$ cat config.mk
export PLATFORM = asap7
export DESIGN_NAME = ripple_sched_flat
export DESIGN_NICKNAME = d
export VERILOG_FILES = /design/src/rtl/ripple_sched_pkg.sv /design/src/rtl/ripple_sched_if.sv /design/src/rtl/ripple_sched_cnt3.sv /design/src/rtl/ripple_sched.sv /design/src/flat_wrapper.sv
export SDC_FILE = /design/constraint.sdc
export NUM_CORES = 1
export LEC_CHECK = 0
export BUFFER_PORTS_ARGS = -buffer_cell BUFx2_ASAP7_75t_R
export CAP_MARGIN = 5
export CORE_MARGIN = 2
export CORE_UTILIZATION = 45
export CORNER = WC
export DETAILED_ROUTE_END_ITERATION = 8
export PLACE_DENSITY = 0.69
export SKIP_CTS_REPAIR_TIMING = 1
export SKIP_LAST_GASP = 1
export SLEW_MARGIN = 20
export SYNTH_ARGS = -nofsm -noshare
export SYNTH_HDL_FRONTEND = slang
export SYNTH_SLANG_ARGS = --single-unit
$ cat constraint.sdc
# times in ps, capacitances in fF
create_clock -name clkr -period 460 [get_ports clkr]
set_clock_uncertainty 10 [all_clocks]
set_input_delay 92 -clock clkr [delete_from_list [all_inputs] [get_ports clkr]]
set_output_delay 92 -clock clkr [all_outputs]
set_load 1 [all_outputs]
$ cat src/rtl/ripple_sched_pkg.sv
// Shared types and constants for the ripple counter scheduler.
package ripple_pkg;

  localparam int unsigned CNT_W_DEF = 3;

  // Client indices, also the encoding of the round-robin pointer.
  localparam logic CLI0 = 1'b0;
  localparam logic CLI1 = 1'b1;

  typedef enum logic [1:0] {
    IDLE,
    LOAD,
    RUN,
    DONE
  } state_t;

endpackage

$ cat src/rtl/ripple_sched_if.sv
// Client-side request/grant bundle for ripple_sched.
interface ripple_sched_if #(
  parameter int unsigned CNT_W = ripple_pkg::CNT_W_DEF
);

  logic [1:0]       req;
  logic [CNT_W-1:0] len0;
  logic [CNT_W-1:0] len1;
  logic             abort;
  logic [1:0]       gnt;
  logic             busy;
  logic [1:0]       done;
  logic [0:CNT_W-1] q;

  modport master (
    output req, len0, len1, abort,
    input  gnt, busy, done, q
  );

  modport slave (
    input  req, len0, len1, abort,
    output gnt, busy, done, q
  );

endinterface

$ cat src/rtl/ripple_sched_cnt3.sv
// Synchronous up-counter with clear and enable; q[0] is the LSB.
module cnt3 import ripple_pkg::*; #(
  parameter int unsigned CNT_W = CNT_W_DEF
) (
  input  logic             clkr,
  input  logic             rst,
  input  logic             clr,
  input  logic             en,
  output logic [0:CNT_W-1] q
);

  logic [CNT_W-1:0] r_cnt;

  // Count register: clear has priority over enable.
  always_ff @(posedge clkr or posedge rst) begin
    if (rst) begin
      r_cnt <= '0;
    end else if (clr) begin
      r_cnt <= '0;
    end else if (en) begin
      r_cnt <= r_cnt + CNT_W'(1);
    end
  end

  // Present the count in ascending bit order so q[0] carries the LSB.
  always_comb begin
    q = '0;
    for (int unsigned i = 0; i < CNT_W; i++) begin
      q[i] = r_cnt[i];
    end
  end

endmodule

$ cat src/rtl/ripple_sched.sv
// Round-robin scheduler owning the shared ripple count datapath.
module ripple_sched import ripple_pkg::*; #(
  parameter int unsigned CNT_W = CNT_W_DEF
) (
  input  logic          clkr,
  input  logic          rst,
  ripple_sched_if.slave bus
);

  state_t           r_state;
  logic [1:0]       r_gnt;
  logic [1:0]       r_done;
  logic             r_busy;
  logic             r_last;
  logic [CNT_W-1:0] r_len;

  logic [0:CNT_W-1] w_q;
  logic [CNT_W-1:0] w_cnt;
  logic [CNT_W-1:0] w_len_m1;
  logic             w_start;
  logic             w_win;
  logic             w_srv;
  logic             w_last_tick;
  logic             w_en;

  assign w_start     = (r_state == IDLE) && (|bus.req);
  // Tie goes to the client not served last; a lone request always wins.
  assign w_win       = (bus.req == 2'b11) ? ~r_last : bus.req[1];
  assign w_srv       = r_gnt[1] ? CLI1 : CLI0;
  assign w_len_m1    = r_len - CNT_W'(1);
  assign w_last_tick = (w_cnt == w_len_m1);
  // Counter clears on entry to LOAD and stops on the final RUN cycle so q
  // holds N-1 afterwards; abort freezes it in place.
  assign w_en        = (r_state == RUN) && !bus.abort && !w_last_tick;

  // Numeric view of the counter for the terminal-count compare.
  always_comb begin
    w_cnt = '0;
    for (int unsigned i = 0; i < CNT_W; i++) begin
      w_cnt[i] = w_q[i];
    end
  end

  cnt3 #(.CNT_W(CNT_W)) u_cnt (
    .clkr (clkr),
    .rst  (rst),
    .clr  (w_start),
    .en   (w_en),
    .q    (w_q)
  );

  // Sequencer FSM with registered grant, busy and done outputs.
  always_ff @(posedge clkr or posedge rst) begin
    if (rst) begin
      r_state <= IDLE;
      r_gnt   <= '0;
      r_done  <= '0;
      r_busy  <= 1'b0;
      r_last  <= CLI1;
      r_len   <= '0;
    end else begin
      r_done <= '0;
      case (r_state)
        IDLE: begin
          if (w_start) begin
            r_state <= LOAD;
            r_busy  <= 1'b1;
            if (w_win == CLI1) begin
              r_gnt <= 2'b10;
              r_len <= bus.len1;
            end else begin
              r_gnt <= 2'b01;
              r_len <= bus.len0;
            end
          end
        end
        LOAD: begin
          if (bus.abort) begin
            r_state <= IDLE;
            r_busy  <= 1'b0;
            r_gnt   <= '0;
            r_last  <= w_srv;
          end else begin
            r_state <= RUN;
          end
        end
        RUN: begin
          if (bus.abort) begin
            r_state <= IDLE;
            r_busy  <= 1'b0;
            r_gnt   <= '0;
            r_last  <= w_srv;
          end else if (w_last_tick) begin
            r_state <= DONE;
            r_done  <= r_gnt;
          end
        end
        DONE: begin
          r_state <= IDLE;
          r_busy  <= 1'b0;
          r_gnt   <= '0;
          r_last  <= w_srv;
        end
        default: begin
          r_state <= IDLE;
          r_busy  <= 1'b0;
          r_gnt   <= '0;
        end
      endcase
    end
  end

  assign bus.gnt  = r_gnt;
  assign bus.done = r_done;
  assign bus.busy = r_busy;
  assign bus.q    = w_q;

endmodule

$ cat src/flat_wrapper.sv
// flat-port wrapper written by rule: the top's interface ports become plain ports
module ripple_sched_flat import ripple_pkg::*;
#(
  parameter int unsigned CNT_W = CNT_W_DEF
)
  (clkr, rst, bus_req, bus_len0, bus_len1, bus_abort, bus_gnt, bus_busy, bus_done, bus_q);
  ripple_sched_if #(.CNT_W(CNT_W)) bus_i ();
  input  logic clkr;
  input  logic rst;
  input wire logic [$bits(bus_i.req)-1:0] bus_req;
  input wire logic [$bits(bus_i.len0)-1:0] bus_len0;
  input wire logic [$bits(bus_i.len1)-1:0] bus_len1;
  input wire logic [$bits(bus_i.abort)-1:0] bus_abort;
  output wire logic [$bits(bus_i.gnt)-1:0] bus_gnt;
  output wire logic [$bits(bus_i.busy)-1:0] bus_busy;
  output wire logic [$bits(bus_i.done)-1:0] bus_done;
  output wire logic [$bits(bus_i.q)-1:0] bus_q;
  assign bus_i.req = bus_req;
  assign bus_i.len0 = bus_len0;
  assign bus_i.len1 = bus_len1;
  assign bus_i.abort = bus_abort;
  assign bus_gnt = bus_i.gnt;
  assign bus_busy = bus_i.busy;
  assign bus_done = bus_i.done;
  assign bus_q = bus_i.q;
  ripple_sched #(.CNT_W(CNT_W)) u_core (.clkr(clkr), .rst(rst), .bus(bus_i));
endmodule
==> results of run 1 <==
-- layout make-up --
cell class	instances	area, um^2
Fill cell	141	9.48
Sequential cell	14	5.31
Multi-Input combinational cell	47	5.10
Timing Repair Buffer	18	1.31
Tap cell	36	1.05
Inverter	20	0.889
Tie cell	14	0.612
Clock buffer	4	0.394
-- flip-flops by register name, summed over array words and instances (netlist names) --
name	cells
u_core.bus.busy	1
u_core.bus.done	2
u_core.bus.gnt	2
u_core.r_last	1
u_core.r_len	3
u_core.r_state	2
u_core.u_cnt.r_cnt	3
-- how the worst min path moves through the flow --
| stage | endpoint | slack (ps) | depth (start not counted) |
|---|---|---|---|
| after floorplan | u_core.r_len[0] | 71 | 1 |
| after global placement | u_core.r_len[0] | 74 | 1 |
| after detailed placement | u_core.r_len[0] | 76 | 1 |
| after CTS | u_core.bus.gnt[0] | 59 | 2 |
| after global routing | u_core.r_state[1] | 62 | 3 |
| final | u_core.r_len[0] | 56 | 2 |
-- logic make-up (layout without fill, tap and decap cells) --
kind of cell               after synthesis  in the layout  share of synthesized area [%]
DFF                                     14             14                           46.2
adders and majority gates                1              1                           1.14
xor gates and xnor gates                 4              4                           5.84
other                                    1             14                          0.381
AOI/OAI and AO/OA                       18             18                           16.9
and+or+nand+nor                         24             24                           20.6
buffers and inverters                   22             42                           9.01
-- cells in the final DEF (no fill, tap or decap), types with 2 or more instances in the layout --
cell,n
BUFx2,21
INVx1,19
DFFASRHQNx1,14
TIEHIx1,14
NAND2x1,5
OA21x2,4
AOI21x1,4
AO21x1,4
AND2x2,3
OA211x2,3
AND3x1,3
AND3x2,3
OR2x2,2
OR5x1,2
-- metrics by stage --
stage | instance area [um^2] | hold slack (ps)
2_1_floorplan | 12.1 | 70.7
3_3_place_gp | 14.3 | 74.1
3_5_place_dp | 14.3 | 75.6
4_1_cts | 14.7 | 58.6
5_1_grt | 14.7 | 61.6
6_report | 14.7 | 55.8
-- metal layers --
layer	GRT usage [%]	routed length [um]
M2	6.46	78
M3	6.66	95
M4	1.53	18
M5	1.86	13
M6	0	0
M7	0	0
-- worst reg2reg max path: cells and delay by family (launching register included) --
family | cells | stage delay (ps)
AND/OR/NAND/NOR | 4 | 189
flip-flops | 1 | 126
XOR/XNOR | 1 | 53
-- power groups by stage --
| stage | logic (W) | registers [W] | clock network (W) |
|---|---|---|---|
| after detailed placement | 0.0000584 | 0.0000513 | 0 |
| final | 0.0000576 | 0.0000504 | 0.0000200 |
| after floorplan | 0.0000489 | 0.0000500 | 0 |
| after CTS | 0.0000586 | 0.0000506 | 0.0000205 |
| after global placement | 0.0000579 | 0.0000509 | 0 |
| after global routing | 0.0000616 | 0.0000512 | 0.0000212 |
==> reports/results.txt, run 1 <==
Path type of the worst min-delay path -> primary input to asynchronous set/reset pin
Placed Instances -> 149
Iter 0 DRT Violations -> 15
Clk slew on worst S/H paths -> 40 ps
Vias per inst -> 5.00
Power Total -> 0.000128 W
Combinational share of power -> 45.0%
Total grt overflow -> 0
Critical path launch point type -> register
DRT Pass-1 Iters -> 3
Worst R2R Path Depth -> 5
Setup slack, reg-to-reg -> 57 ps
Total global-route track usage -> 3.36%
Core Area -> 24.1 um^2
Port buffer count -> 18
CP Capture Point -> u_core.bus.done[1]
Worst setup margin -> 57.5 ps
Synth area leaders -> DFFASRHQNx1 (46%), INVx1 (7.2%), AOI21x1 (4.1%)
Switch share -> 35.9%
Final Net Count -> 129
Fraction of layout cells with a size suffix above 1 -> 38.5%
Core Rows -> 18
Highest clock rate -> 2480 MHz
Post-route ant nets -> 0
Critical path depth -> 5
Critical path data required time -> 486 ps
Via Count -> 765
R2r startpoint -> u_core.u_cnt.r_cnt[2]
Slew Limit Fails -> 0
DR WL/cell -> 1.35 um
Asr flop ratio synth -> 100%
Final setup viols -> 0
CP Launch Point -> u_core.u_cnt.r_cnt[2]
Worst slew pin tran -> 186 ps
CP max FO -> 4
ANT cells -> 0
Worst setup EP type -> register
Setup TNS -> 0 ps
Net Sw Power -> 0.0000460 W
CTS tree -> done
Crit path kind -> register to register
Mapped cell area -> 11.5 um^2
Pre-CTS WS -> 60.8 ps
Fin util -> 60.7%
Syn_area_per_cell -> 0.137 um^2
FF+latch count, synth -> 14
Max_cap viols -> 0
First-pass GRT wire length -> 344 um
Max transition margin -> 41.8%
Share of the synthesized area in the top cell type -> 46.2%
Post-synth cell types -> 29
Crit path DAT -> 429 ps
Count leader, synth -> INVx1
Ys flop type -> DFFASRHQNx1
Detailed placer's ending HPWL -> 173 um
Vias in the first global route -> 753
Post-synth top area cell -> DFFASRHQNx1
Crit-path slowest cell -> DFFASRHQNx1
Internal power -> 0.0000819 W
Die X -> 9.05 um
CTS Buf Count -> 3
DR DRC count -> 0
Routability Congestion -> 0.478
Reg-to-Reg End -> u_core.bus.done[1]
Clock power share -> 15.6%
Leak -> 140 nW
Worst VDD drop -> 3930 uV
Clock tree buffer depth -> 2
Mapped Cells -> 84
Clock latency on the worst-skew pair -> 62 ps
RSZ-0062 raised after global routing -> false
Starting density of the core -> 47.6%
Final Cycle Share -> 87.5%
PwrDens -> 8730 nW/um^2
Ys Warns -> 1
Root buffer cell -> BUFx2
P&R area growth vs syn -> 27.7%
# clock sinks -> 14
Sequential power share -> 39.4%
Vert. Die Dim -> 9.05 um
Crit path buf inv count -> 0
H-tree levels -> 1
Worst path top cell family by delay -> simple AND/OR/NAND/NOR gates
Max incr delay on CP -> 126 ps
Io pins -> 19
Largest net degree at the start of global routing -> 15
Min Clock Period, post-route -> 403 ps
Final hold violation count -> 0
Synth cell count leaders -> INVx1 (19), DFFASRHQNx1 (14), NAND2x1 (5)
Outcome -> finished, final reports clean
Drt total wl -> 206 um
Post-route insts no fill -> 153
Die area -> 81.9 um^2
Sequential-to-total area share from yosys stat -> 46.2%
Worst path cell trace -> XOR2x1, OR5x1, NAND2x1, OR2x2, AND3x2
(Power assumes the default switching activity.)
==> inputs of run 2 (changes only) <==
Settings changed: ABC_AREA set to 1, CORE_ASPECT_RATIO set to 1.4, PLACE_DENSITY 0.69 to 0.68.
==> run 2 against run 1 <==
Against the previous run:
- first-iteration DRC count shrank 6.7%
- worst hold slack lost 11 ps
- final cell count grew 14%
- largest cell class is now multi-input gates
- utilization shrank 1.6 points
==> reports/results.txt, run 2 <==
Worst setup margin -> 72.2 ps
RSZ-0062 raised after global routing -> false
Routability Congestion -> 0.514
H-tree levels -> 1
PwrDens -> 9670 nW/um^2
Root buffer cell -> BUFx2
Crit-path slowest cell -> DFFASRHQNx1
Crit path buf inv count -> 2
Clk slew on worst S/H paths -> 41 ps
Total grt overflow -> 0
DRT Pass-1 Iters -> 2
Crit path DAT -> 286 ps
M3 WL -> 121 um
Setup TNS -> 0 ps
Final Cycle Share -> 84.3%
Worst slew pin tran -> 190 ps
Final Net Count -> 141
Asr flop ratio synth -> 100%
Slew Limit Fails -> 0
Post-route insts no fill -> 175
Fraction of layout cells with a size suffix above 1 -> 32.6%
Leak -> 150 nW
CTS tree -> done
Most common cell after layout, fill and taps aside -> BUFx2
Worst path cell trace -> INVx1, BUFx2
Iter 0 DRT Violations -> 14
Mapped Cells -> 97
Total global-route track usage -> 3.42%
FF+latch count, synth -> 14
Clock tree buffer depth -> 2
Post-synth cell types -> 23
Pre-CTS WS -> 98.7 ps
CP max FO -> 5
Final hold violation count -> 0
Synth cell count leaders -> INVx1 (17), DFFASRHQNx1 (14), NAND2x1 (9), NOR2x1 (9), OAI21x1 (9)
Core Area -> 27.8 um^2
Port buffer count -> 18
Wl on M2 -> 78 um
Post-synth top area cell -> DFFASRHQNx1
ANT cells -> 0
Count leader, synth -> INVx1
Max_cap viols -> 0
Critical path data required time -> 358 ps
Largest net degree at the start of global routing -> 15
Most frequent cells in the layout -> BUFx2 (21), INVx1 (17), DFFASRHQNx1 (14), TIEHIx1 (14)
Ys flop type -> DFFASRHQNx1
Outcome -> finished, final reports clean
Placed Instances -> 171
Worst hold slack -> 44.8 ps
Ys Warns -> 1
DR WL/cell -> 1.29 um
DR DRC count -> 0
Min Clock Period, post-route -> 388 ps
Critical path depth -> 2
Hold Path Cell Cnt -> 3
Synth area leaders -> DFFASRHQNx1 (41%), OAI21x1 (8.0%), NAND2x1 (6.0%)
Final setup viols -> 0
Worst setup EP type -> primary output
Die area -> 88.8 um^2
Vias in the first global route -> 875
Worst VDD drop -> 3570 uV
First-pass GRT wire length -> 397 um
Starting density of the core -> 47.0%
Critical path launch point type -> register
Vias per inst -> 4.83
# clock sinks -> 14
P&R area growth vs syn -> 25.8%
Io pins -> 19
Path type of the worst min-delay path -> primary input to register
Length of routed M4 wiring -> 12 um
Regs by FF count -> u_core.r_len: 3 flops, u_core.u_cnt.r_cnt: 3 flops
Worst R2R Path Depth -> 6
Clock latency on the worst-skew pair -> 64 ps
Vert. Die Dim -> 10.4 um
Power Total -> 0.000159 W
Core Rows -> 23
Max transition margin -> 40.5%
Mapped cell area -> 13.1 um^2
CTS Buf Count -> 3
Detailed placer's ending HPWL -> 197 um
Via Count -> 845
Sequential-to-total area share from yosys stat -> 40.5%
Crit path kind -> register to primary output
Share of the synthesized area in the top cell type -> 40.5%
Syn_area_per_cell -> 0.135 um^2
Worst path top cell family by delay -> flip-flops
Die X -> 8.56 um
Filler Cells Inserted -> 158
Post-route ant nets -> 0
Drt total wl -> 225 um
Highest clock rate -> 2580 MHz
Max incr delay on CP -> 131 ps
==> run 2: cell types whose count changed after synthesis, sizes merged, moves of 3 or more <==
cell and delta:
OA21 -4, OAI21 +8, NOR2 +12, AND3 -3
OA211 -3, NAND2 +5, OAI22 +3
==> run 2: routing by layer <==
metal | vias up | global-route usage (%) | share of wire, %
M3 | 32 | 7.21 | 54
M7 | - | 0 | 0
M5 | 0 | 1.76 | 5.8
M2 | 460 | 6.15 | 35
M4 | 14 | 1.43 | 5.3
M6 | 0 | 0 | 0
M1 | 339 | - | -
==> run 2: cells by family after synthesis <==
family	Yosys count	share of synthesized area, %
other	1	0.334
flip-flops	14	40.5
buffers and inverters	25	10.2
XOR/XNOR	5	6.46
AND/OR/NAND/NOR	30	23.1
AO/OA/AOI/OAI	22	19.4
==> run 2: worst paths after layout <==
check                                      start                     to  slack (ps)
hold reg to reg                  u_core.r_len[2]        u_core.r_len[2]          77
max in group asynchronous                    rst          u_core.r_last         293
setup / recovery           u_core.u_cnt.r_cnt[1]               bus_q[1]          72
setup reg to reg           u_core.u_cnt.r_cnt[1]  u_core.u_cnt.r_cnt[0]          97
min in group asynchronous                    rst  u_core.u_cnt.r_cnt[2]          57
hold / removal                       bus_len1[0]        u_core.r_len[0]          45
==> run 2: worst register-to-register path: cells and delay by family, from the launching register on <==
kind / cells / stage delay, ps
XOR/XNOR: 1 / 65
flip-flops: 1 / 131
AND/OR/NAND/NOR: 4 / 98
AO/OA/AOI/OAI: 1 / 35
==> run 2: final cells by class <==
class / count / area [um^2] / area share (%)
tie cells: 14 / 0.612 / 3.72
repair buffers: 18 / 1.31 / 7.96
well taps: 46 / 1.34 / 8.14
clock buffers: 4 / 0.394 / 2.39
inverters: 22 / 1.11 / 6.73
multi-input cells: 57 / 6.40 / 38.8
flip-flops and latches: 14 / 5.31 / 32.2
==> run 2: stage by stage <==
step                util, %  area (um^2)
detailed placement     57.8         16.1
finish                 59.2         16.5
global placement       57.8         16.1
floorplan                 -         13.7
global route           59.2         16.5
CTS                    59.2         16.5
==> run 2: report_power, final <==
group / total, W / internal, W / switching [W]
logic: 0.0000889 / 0.0000367 / 0.0000521
clock network: 0.0000204 / 0.0000109 / 0.00000949
registers: 0.0000499 / 0.0000387 / 0.0000112
total: 0.000159 / 0.0000863 / 0.0000728
==> inputs of run 3 (changes only) <==
Clock period 460 ps to 380 ps, I/O delays scaled along.
==> run 3 against run 2 <==
Against the previous run:
- utilization up 0.26 points
- sequential power up 20%
- non-clock buffer count up 1
- critical path depth unchanged
- worst hold slack worse by 13 ps
- routed wire length down 0.44%
- flip-flop and latch count unchanged
- combinational power up 24%
- die area unchanged
==> reports/results.txt, run 3 (synthesized netlist as in run 2, its figures left out) <==
Clock latency on the worst-skew pair -> 62 ps
Slew Limit Fails -> 0
Worst hold slack -> 31.5 ps
Final Cycle Share -> 97.1%
Vias in the first global route -> 860
Most common cell after layout, fill and taps aside -> BUFx2
Outcome -> finished, final reports clean
Die area -> 88.8 um^2
Critical path data required time -> 294 ps
Io pins -> 19
Final Net Count -> 142
Die X -> 8.56 um
Regs by FF count -> u_core.r_len: 3 flops, u_core.u_cnt.r_cnt: 3 flops
CTS tree -> done
Post-route ant nets -> 0
Routability Congestion -> 0.510
Core Area -> 27.8 um^2
Path type of the worst min-delay path -> primary input to register
Crit path DAT -> 283 ps
RSZ-0062 raised after global routing -> false
Leak -> 151 nW
Worst slew pin tran -> 183 ps
Highest clock rate -> 2710 MHz
Root buffer cell -> BUFx2
CP Launch Point -> u_core.u_cnt.r_cnt[1]
Iter 0 DRT Violations -> 29
Port buffer count -> 18
Multi-input logic area -> 6.40 um^2
CTS Buf Count -> 3
DR DRC count -> 0
Clk slew on worst S/H paths -> 37 ps
Worst VDD drop -> 5540 uV
Sequential Area -> 5.31 um^2
Detailed placer's ending HPWL -> 199 um
Final setup viols -> 0
Worst setup EP type -> primary output
Drt total wl -> 224 um
Setup TNS -> 0 ps
R2r startpoint -> u_core.r_state[0]
Min Clock Period, post-route -> 369 ps
H-tree levels -> 1
Max transition margin -> 42.8%
P&R area growth vs syn -> 26.4%
DRT Pass-1 Iters -> 2
First-pass GRT wire length -> 385 um
Final hold violation count -> 0
Core Rows -> 23
Filler Cells Inserted -> 165
Dpl cell area -> 16.2 um^2
DR WL/cell -> 1.27 um
Via Count -> 839
Critical path launch point type -> register
PwrDens -> 11700 nW/um^2
Largest net degree at the start of global routing -> 15
Fraction of layout cells with a size suffix above 1 -> 33.1%
Clock tree buffer depth -> 2
Vias per inst -> 4.77
Fin area -> 16.5 um^2
HP Start -> bus_len1[2]
Crit path kind -> register to primary output
CP max FO -> 5
ANT cells -> 0
Vert. Die Dim -> 10.4 um
Max_cap viols -> 0
Total global-route track usage -> 3.30%
Total grt overflow -> 0
# clock sinks -> 14
Most frequent cells in the layout -> BUFx2 (22), INVx1 (17), DFFASRHQNx1 (14), TIEHIx1 (14)
Starting density of the core -> 47.0%
[run 3: final cells by class]
cell class                 instances  area share [%]
multi-input combinational         57            38.7
sequential                        14            32.1
timing repair buffer              19            8.37
tap                               46            8.11
inverter                          22            6.70
tie                               14            3.70
clock buffer                       4            2.38
[run 3: path summary, 6_finish.rpt]
path | endpoint | slack, ps | cells after the start
setup / recovery | bus_q[1] | 11 | 2
hold / removal | u_core.r_len[2] | 32 | 3
setup reg to reg | u_core.bus.gnt[0] | 22 | 4
hold reg to reg | u_core.r_len[2] | 76 | 1
max in group asynchronous | u_core.r_last | 231 | 2
min in group asynchronous | u_core.bus.busy | 41 | 2
[run 3: layer usage]
| metal | wire [um] | vias to the layer above | track usage [%] |
|---|---|---|---|
| M7 | 0 | - | 0 |
| M5 | 5 | 0 | 1.04 |
| M6 | 0 | 0 | 0 |
| M1 | - | 344 | - |
| M2 | 69 | 453 | 5.68 |
| M3 | 133 | 31 | 7.52 |
| M4 | 16 | 11 | 1.61 |
[run 3: through the flow]
| step | util, % | worst slack [ps] | total power [W] | instances |
|---|---|---|---|---|
| floorplan | - | 35.6 | 0.000157 | 110 |
| global placement | 58.0 | 29.0 | 0.000170 | 172 |
| detailed placement | 58.0 | 24.7 | 0.000172 | 172 |
| CTS | 59.5 | 11.7 | 0.000195 | 176 |
| global route | 59.5 | 2.59 | 0.000203 | 176 |
| finish | 59.5 | 11.0 | 0.000194 | 176 |
[run 3: critical path, cell delays in order, from the launching register on]
cell and delay [ps]:
DFFASRHQNx1 128, INVx1 52, BUFx2 42
[run 3: power breakdown]
part	switching [W]	total, W	internal [W]
clock network	0.0000105	0.0000237	0.0000132
logic	0.0000646	0.000110	0.0000453
registers	0.0000130	0.0000599	0.0000469
